===== config.mk =====
export PLATFORM = asap7
export DESIGN_NAME = load_store_unit
export DESIGN_NICKNAME = d
export VERILOG_FILES = /design/src/rtl/lsu_pkg.sv /design/src/rtl/lsu_load_extend.sv /design/src/rtl/load_store_unit.sv
export SDC_FILE = /design/constraint.sdc
export NUM_CORES = 1
export LEC_CHECK = 0
export BUFFER_PORTS_ARGS = -buffer_cell BUFx2_ASAP7_75t_R
export CORE_MARGIN = 1.5
export CORE_UTILIZATION = 40
export CORNER = BC
export CTS_CLUSTER_DIAMETER = 10
export DETAILED_ROUTE_END_ITERATION = 8
export PLACE_DENSITY = 0.66
export SYNTH_ARGS = -nofsm -noshare
export SYNTH_HDL_FRONTEND = slang
export SYNTH_HIERARCHICAL = 1
export SYNTH_MINIMUM_KEEP_SIZE = 0
export SYNTH_SLANG_ARGS = --single-unit

===== constraint.sdc =====
# times in ps, capacitances in fF
create_clock -name clk -period 330 [get_ports clk]
set_input_delay 66 -clock clk [delete_from_list [all_inputs] [get_ports clk]]
set_output_delay 66 -clock clk [all_outputs]
set_load 2 [all_outputs]

===== src/rtl/lsu_pkg.sv =====
`default_nettype none
// ============================================================================
// Module   : lsu_pkg
// Purpose  : Shared types, RV32 load/store width codes and memory mode encodings
// Revision : 1.0 - initial release
// ============================================================================
package lsu_pkg;

  typedef enum logic [1:0] {
    S_IDLE  = 2'd0,
    S_ISSUE = 2'd1,
    S_WAIT  = 2'd2,
    S_RESP  = 2'd3
  } lsu_state_t;

  localparam logic [2:0] F3_B  = 3'b000;
  localparam logic [2:0] F3_H  = 3'b001;
  localparam logic [2:0] F3_W  = 3'b010;
  localparam logic [2:0] F3_BU = 3'b100;
  localparam logic [2:0] F3_HU = 3'b101;

  localparam logic [1:0] MODE_W = 2'b00;
  localparam logic [1:0] MODE_B = 2'b01;
  localparam logic [1:0] MODE_H = 2'b10;

  // Stores have no unsigned variants, so any store with bit2 set is illegal.
  function automatic logic f3_illegal(input logic [2:0] f3, input logic we);
    return (f3 == 3'b011) || (f3 == 3'b110) || (f3 == 3'b111) || (we && f3[2]);
  endfunction

  function automatic logic f3_misaligned(input logic [2:0] f3, input logic [1:0] a);
    logic r;
    case (f3[1:0])
      2'b01:   r = a[0];
      2'b10:   r = (a != 2'b00);
      default: r = 1'b0;
    endcase
    return r;
  endfunction

  function automatic logic [1:0] f3_mode(input logic [2:0] f3);
    logic [1:0] m;
    case (f3[1:0])
      2'b00:   m = MODE_B;
      2'b01:   m = MODE_H;
      default: m = MODE_W;
    endcase
    return m;
  endfunction

endpackage
`default_nettype wire


===== src/rtl/lsu_load_extend.sv =====
`default_nettype none
// ============================================================================
// Module   : lsu_load_extend
// Purpose  : Sign/zero extension of LSB-aligned load data by RV32 width code
// Revision : 1.0 - initial release
// ============================================================================
module lsu_load_extend
  import lsu_pkg::*;
(
  input  logic [2:0]  i_funct3,
  input  logic [31:0] i_raw,
  output logic [31:0] o_data
);

  always_comb begin
    o_data = i_raw;
    case (i_funct3)
      F3_B:    o_data = {{24{i_raw[7]}}, i_raw[7:0]};
      F3_H:    o_data = {{16{i_raw[15]}}, i_raw[15:0]};
      F3_BU:   o_data = {24'd0, i_raw[7:0]};
      F3_HU:   o_data = {16'd0, i_raw[15:0]};
      default: o_data = i_raw;
    endcase
  end

endmodule
`default_nettype wire


===== src/rtl/load_store_unit.sv =====
`default_nettype none
// ============================================================================
// Module   : load_store_unit
// Purpose  : Single-outstanding RV32 load/store sequencer to a memory controller.
//            Define LSU_TIMEOUT_EN to bound the WAIT state by TIMEOUT_CYCLES.
// Revision : 1.0 - initial release
// ============================================================================
module load_store_unit
  import lsu_pkg::*;
#(
  parameter int TIMEOUT_CYCLES = 15
) (
  input  logic        clk,
  input  logic        rst_n,
  input  logic        req_valid,
  output logic        req_ready,
  input  logic        req_we,
  input  logic [2:0]  req_funct3,
  input  logic [23:0] req_addr,
  input  logic [31:0] req_wdata,
  output logic        resp_valid,
  output logic [31:0] resp_rdata,
  output logic        resp_err,
  output logic        mem_enable,
  output logic [23:0] mem_addr,
  output logic        mem_we,
  output logic [31:0] mem_wdata,
  output logic [1:0]  mem_instr_mode,
  input  logic [31:0] mem_rdata,
  input  logic        mem_op_r
);

  lsu_state_t  r_state;
  lsu_state_t  w_state_nxt;
  logic [2:0]  r_funct3;
  logic        w_accept;
  logic        w_bad;
  logic        w_done;
  logic        w_timeout;
  logic [31:0] w_ext;

  assign req_ready = (r_state == S_IDLE);
  assign w_accept  = req_ready && req_valid;
  assign w_bad     = f3_illegal(req_funct3, req_we) || f3_misaligned(req_funct3, req_addr[1:0]);
  assign w_done    = (r_state == S_WAIT) && mem_op_r;

`ifdef LSU_TIMEOUT_EN
  localparam int CW = $clog2(TIMEOUT_CYCLES + 1);
  logic [CW-1:0] r_tmo_cnt;

  // Held at zero outside WAIT, so it is clear on every entry into WAIT.
  always_ff @(posedge clk or negedge rst_n) begin
    if (!rst_n)                r_tmo_cnt <= '0;
    else if (r_state != S_WAIT) r_tmo_cnt <= '0;
    else                        r_tmo_cnt <= r_tmo_cnt + 1'b1;
  end

  assign w_timeout = (r_state == S_WAIT) && !mem_op_r && (r_tmo_cnt == CW'(TIMEOUT_CYCLES - 1));
`else
  logic [31:0] w_unused_tmo;
  assign w_unused_tmo = TIMEOUT_CYCLES;
  assign w_timeout    = 1'b0;
`endif

  always_comb begin
    w_state_nxt = r_state;
    case (r_state)
      S_IDLE:  if (w_accept) w_state_nxt = w_bad ? S_RESP : S_ISSUE;
      S_ISSUE: w_state_nxt = S_WAIT;
      S_WAIT:  if (w_done || w_timeout) w_state_nxt = S_RESP;
      S_RESP:  w_state_nxt = S_IDLE;
      default: w_state_nxt = S_IDLE;
    endcase
  end

  always_ff @(posedge clk or negedge rst_n) begin
    if (!rst_n) r_state <= S_IDLE;
    else        r_state <= w_state_nxt;
  end

  lsu_load_extend u_ext (
    .i_funct3 (r_funct3),
    .i_raw    (mem_rdata),
    .o_data   (w_ext)
  );

  always_ff @(posedge clk or negedge rst_n) begin
    if (!rst_n) begin
      resp_valid     <= 1'b0;
      resp_rdata     <= '0;
      resp_err       <= 1'b0;
      mem_enable     <= 1'b0;
      mem_addr       <= '0;
      mem_we         <= 1'b0;
      mem_wdata      <= '0;
      mem_instr_mode <= MODE_W;
      r_funct3       <= '0;
    end else begin
      mem_enable <= (w_state_nxt == S_ISSUE);
      resp_valid <= (w_state_nxt == S_RESP);
      resp_err   <= (w_accept && w_bad) || w_timeout;
      resp_rdata <= (w_done && !mem_we) ? w_ext : '0;
      // Memory samples we/mode late, so the request stays on the bus until WAIT exits.
      if (w_accept && !w_bad) begin
        mem_addr       <= req_addr;
        mem_we         <= req_we;
        mem_wdata      <= req_wdata;
        mem_instr_mode <= f3_mode(req_funct3);
        r_funct3       <= req_funct3;
      end else if ((r_state == S_WAIT) && (w_state_nxt == S_RESP)) begin
        mem_we <= 1'b0;
      end
    end
  end

endmodule
`default_nettype wire


==> flow_metrics.tcl, run 1 <==
set metrics [dict create \
    status "complete, no violations" \
    dieArea_um2 270 \
    grt.overflow.total 0 \
    start_util_pct 40.7 \
    grt_pass1_vias 4795 \
    dp.final_hpwl_um 1260 \
    period_share_pct 67.3 \
    period_needed_ps 222 \
    ir_drop_v 0.00361 \
    drc 0 \
    cts_buffers 9 \
    cts-root-buf "BUFx4" \
    route.m4.wl_um 194 \
    antenna_cells 0 \
    coreArea_um2 177 \
    synth.distinct_cells 25 \
    max_slew.worst_pin.slew_ps 158 \
    area_growth_pct 27.0 \
    pin_count 191 \
    slowest_stage "DFFASRHQNx1" \
    grt_usage_pct 7.33 \
    yosys_warnings 33 \
    grt_pass1_wl_um 2520 \
    hold_viol 0 \
    htreeDepth 3 \
    slew_headroom_pct 50.8 \
    fmaxAchievable_mhz 4510 \
    clock_sinks 99 \
    cts_hold_buf 0 \
    critPathTopFamily "flip-flops" \
    wl_per_cell_um 2.00 \
    m3_length_um 733 \
    power.density_mw_per_mm2 19600 \
    clk_path_buf_depth 2 \
    synth.top_cell.area_share_pct 52.0 \
    postSynthAreaPerCell_um2 0.163 \
    drt_iter0_markers 145 \
    final_cells 810 \
    fp.dieW_um 16.4 \
    hold_slack_ps 25.7 \
    crit_path_cell_trace "AND2x2 -> BUFx2" \
    cts_tree "built" \
    critPathRequiredTime_ps 264 \
    report.final.setup_viol 0 \
    die_h_um 16.4 \
    routed_wl_um 1620 \
    netlist_area_um2 72.2 \
    grt_start_max_net_pins 74 \
    std_cell_rows 49 \
    start_kind "register" \
    leakage_nw 37.6 \
    final_layout_size_suffix_gt1_share_pct 37.5 \
    synthArstFlopShare_pct 100 \
    cts.clk_slew.worst_paths_ps 22 \
    synth.most_common_cell "INVx1" \
    end_kind "primary output" \
    crit_fanout 5 \
    insertion_delay_ps 48 \
    vias 5027 \
    placedCellCount 794 \
    hp-class "primary input to register" \
    first_pass_iters 3 \
    gp_congestion 0.567 \
    cts_resized 0 \
    ys_ff_latch 99 \
    synth_common_cells "INVx1, DFFASRHQNx1, AOI211x1, AOI21x1, AND2x2" \
    port_buffers 190 \
    fin_skew_ps 2.81 \
    viasPerCell 6.21 \
    antenna_left 0 \
    fin_nets 803 \
    wl_m2_um 589 \
    rsz0062_at_grt "no" \
    synth_cells 442 \
    maxCapViolations 0 \
    cts_setup_buffers 0 \
    crit_buf_inv 1 \
    synth_area_leaders "DFFASRHQNx1, AOI211x1, AOI21x1" \
    synth_seq_area_share_pct 52.0 \
    synth_area_leader_cell "DFFASRHQNx1" \
    cpPeakStageDelay_ps 61 \
    fin_setup_tns_ps 0 \
    synthFlopType "DFFASRHQNx1" \
    arrival_ps 156 \
    slew_viol_final 0 \
    path_class "register to primary output" \
    top_layer "M5" \
]
-- cells by family after synthesis --
logic type             after synthesis  share of synthesized area, %
AO/OA/AOI/OAI                      152                          29.5
buffers and inverters              143                          12.2
flip-flops                          99                          52.0
AND/OR/NAND/NOR                     46                          6.00
XOR/XNOR                             1                         0.222
other                                1                        0.0606
-- metrics by stage --
stage               power [mW]  area [um2]  util, %  setup slack, ps
global route              1.87        91.7     51.7              102
CTS                       1.81        91.7     51.7              106
finish                    1.80        91.7     51.7              108
floorplan                 1.30        76.4        -              141
global placement          1.55        89.9     50.8             92.6
detailed placement        1.56        89.9     50.8             91.4
-- final timing paths --
kind,from,to,slack [ps],depth (start not counted)
worst max register to register,r_state[0],resp_rdata[17],124,3
worst min register to register,mem_instr_mode[1],mem_instr_mode[1],40,1
worst min-delay path,mem_rdata[3],resp_rdata[3],26,2
min in group asynchronous,rst_n,mem_wdata[11],27,1
max in group asynchronous,rst_n,mem_wdata[20],212,2
worst max-delay path,r_state[0],req_ready,108,2
-- cell type report --
class                   instances  area (um2)
multi-input cells             199        26.0
fillers                       929        85.5
tie cells                      99        4.33
well taps                      98        2.86
flip-flops and latches         99        37.5
inverters                     101        4.43
clock inverters                 3       0.248
repair buffers                198        14.8
clock buffers                  13        1.47
-- routing by layer --
metal | GRT usage, % | vias up
M5 | 2.97 | 0
M4 | 3.66 | 97
M2 | 16.0 | 2746
M3 | 13.6 | 331
M1 | - | 1853
M6 | 0 | 0
M7 | 0 | -
-- flip-flops by register name, summed over array words and instances (netlist names) --
name,count
r_state,2
mem_instr_mode,2
resp_rdata,32
r_funct3,3
mem_wdata,32
mem_we,1
resp_valid,1
mem_enable,1
resp_err,1
mem_addr,24
-- cell usage in the layout (no fill, tap or decap) --
master       synthesis  final
AND2x2              34     34
AND3x1               2      2
AND4x1               1      1
AO21x1               5      4
AO21x2               8      9
AO221x2              0      1
AO22x1              16     16
AOI211x1            61     61
AOI21x1             60     60
BUFx12               0      1
BUFx2               32    192
BUFx3                2      3
BUFx4                0      9
BUFx6f               2      5
BUFx8                0      1
DFFASRHQNx1         99     99
INVx1              100    100
INVx2                1      1
INVx3                0      1
INVx4                0      2
NAND2x1              1      1
NAND3x2              0      1
NOR2x1               1      1
NOR3x2               1      1
OAI21x1              1      1
OR2x2                4      4
OR4x2                0      1
TIEHIx1              1     99
XOR2x2               1      1
-- power by group --
group	switching, mW	leakage, nW	internal [mW]
Combinational	0.405	24.8	0.341
Clock	0.150	1.33	0.112
Sequential	0.131	11.5	0.658
No activity file was read; power rests on OpenSTA's default activity.
==> run 2, diff against run 1 <==
PLACE_DENSITY = 0.69   (was 0.66)
clock period = 185 ps   (was 330 ps; I/O delays follow)
==> run 2 against run 1 <==
Against the previous run: final cell count up 11%; first-iteration DRC count decreased by 40%; sequential share of layout area is 3.2 points lower; clock power is 91% higher; sequential power is 76% higher; largest power group is now combinational cells.
==> flow_metrics.tcl, run 2 (synthesis gave the netlist of run 1 again) <==
set metrics [dict create \
    drc 0 \
    cts_tree "built" \
    grt_pass1_wl_um 2660 \
    antenna_cells 0 \
    fmaxAchievable_mhz 5680 \
    grt.overflow.total 0 \
    final_common_cell "BUFx2" \
    arrival_ps 212 \
    viasPerCell 5.94 \
    routed_wl_um 1700 \
    power.density_mw_per_mm2 33500 \
    vias 5331 \
    pin_count 191 \
    start_kind "register" \
    die_h_um 16.4 \
    rsz0062_at_grt "no" \
    end_kind "register" \
    setup_slack_ps 9.07 \
    htreeDepth 3 \
    leakage_nw 44.5 \
    fillerInstances 888 \
    grt_usage_pct 7.71 \
    cts.clk_slew.worst_paths_ps 22 \
    cts_buffers 9 \
    area_growth_pct 37.7 \
    crit_fanout 22 \
    gp_congestion 0.566 \
    fp.dieW_um 16.4 \
    insertion_delay_ps 49 \
    std_cell_rows 49 \
    period_needed_ps 176 \
    first_pass_iters 4 \
    final_cell_mix "BUFx2, INVx1, DFFASRHQNx1, TIEHIx1, AOI211x1" \
    antenna_left 0 \
    fin_setup_tns_ps 0 \
    slew_viol_final 0 \
    cts-root-buf "BUFx4" \
    hold_slack_ps 2.92 \
    max_slew.worst_pin.slew_ps 82.8 \
    wl_per_cell_um 1.90 \
    hold_viol 0 \
    reg.largest.list "mem_wdata (32), resp_rdata (32), mem_addr (24)" \
    grt_pass1_vias 5285 \
    fin_util_pct 56.1 \
    fin_skew_ps 3.21 \
    period_share_pct 95.1 \
    dieArea_um2 270 \
    port_buffers 190 \
    final_area_um2 99.3 \
    clk_path_buf_depth 2 \
    ir_drop_v 0.00761 \
    cts_resized 0 \
    final_layout_size_suffix_gt1_share_pct 44.3 \
    maxCapViolations 0 \
    start_util_pct 40.7 \
    dp.final_hpwl_um 1310 \
    coreArea_um2 177 \
    clock_sinks 99 \
    status "complete, no violations" \
    hp-class "primary input to register" \
    critPathRequiredTime_ps 221 \
    placed_cell_area_um2 92.4 \
    grt_start_max_net_pins 40 \
    path_class "register to register" \
    dp_slack_ps 10.5 \
    fin_nets 890 \
    report.final.setup_viol 0 \
    drt_iter0_markers 87 \
    slew_headroom_pct 74.1 \
]
-- run 2: area by class of cell --
class | instances | area [um2] | share of cell area, %
sequential | 99 | 37.5 | 37.8
multi-input combinational | 199 | 26.0 | 26.1
timing repair buffer | 285 | 22.4 | 22.5
inverter | 101 | 4.43 | 4.46
tie | 99 | 4.33 | 4.36
tap | 98 | 2.86 | 2.88
clock buffer | 11 | 1.39 | 1.39
clock inverter | 5 | 0.496 | 0.499
-- run 2: repair_timing --
action | in CTS | in global routing
hold buffers | 65 | 1
setup buffers | 3 | 0
endpoints found under the hold margin | 82 | 1
setup endpoints to repair | 1 | 0
-- run 2: worst max-delay path, stage by stage (launching register included) --
cell	delay [ps]
DFFASRHQNx1	49
BUFx3	20
NAND3x2	17
BUFx3	37
AOI211x1	18
AOI21x1	13
-- run 2: power breakdown --
part | total, mW | leakage [nW] | switching (mW) | internal [mW]
registers | 1.39 | 11.5 | 0.217 | 1.17
clock network | 0.501 | 1.53 | 0.290 | 0.211
logic | 1.44 | 31.5 | 0.757 | 0.681
total | 3.33 | 44.5 | 1.26 | 2.06
-- run 2: layer usage --
| layer | routed length, um | vias to the layer above | share of wire [%] | track usage, % |
|---|---|---|---|---|
| M7 | 0 | - | 0 | 0 |
| M6 | 0 | 0 | 0 | 0 |
| M5 | 110 | 0 | 6.5 | 3.32 |
| M4 | 179 | 101 | 11 | 2.87 |
| M3 | 784 | 384 | 46 | 15.0 |
| M2 | 627 | 2819 | 37 | 16.8 |
| M1 | - | 2027 | - | - |
-- run 2: final timing paths --
kind | startpoint | end | slack [ps] | cells past startpoint
worst min-delay path | req_addr[0] | mem_addr[0] | 3 | 3
worst max register to register | r_state[1] | mem_wdata[16] | 9 | 5
worst min register to register | mem_wdata[21] | mem_wdata[21] | 40 | 1
min in group asynchronous | rst_n | mem_wdata[5] | 4 | 2
max in group asynchronous | rst_n | resp_rdata[22] | 114 | 3
worst max-delay path | r_state[1] | mem_wdata[16] | 9 | 5
-- run 2: through the flow --
step,total power [mW],cells
finish,3.33,897
global route,3.46,897
CTS,3.36,896
detailed placement,2.82,812
global placement,2.80,812
floorplan,2.32,540
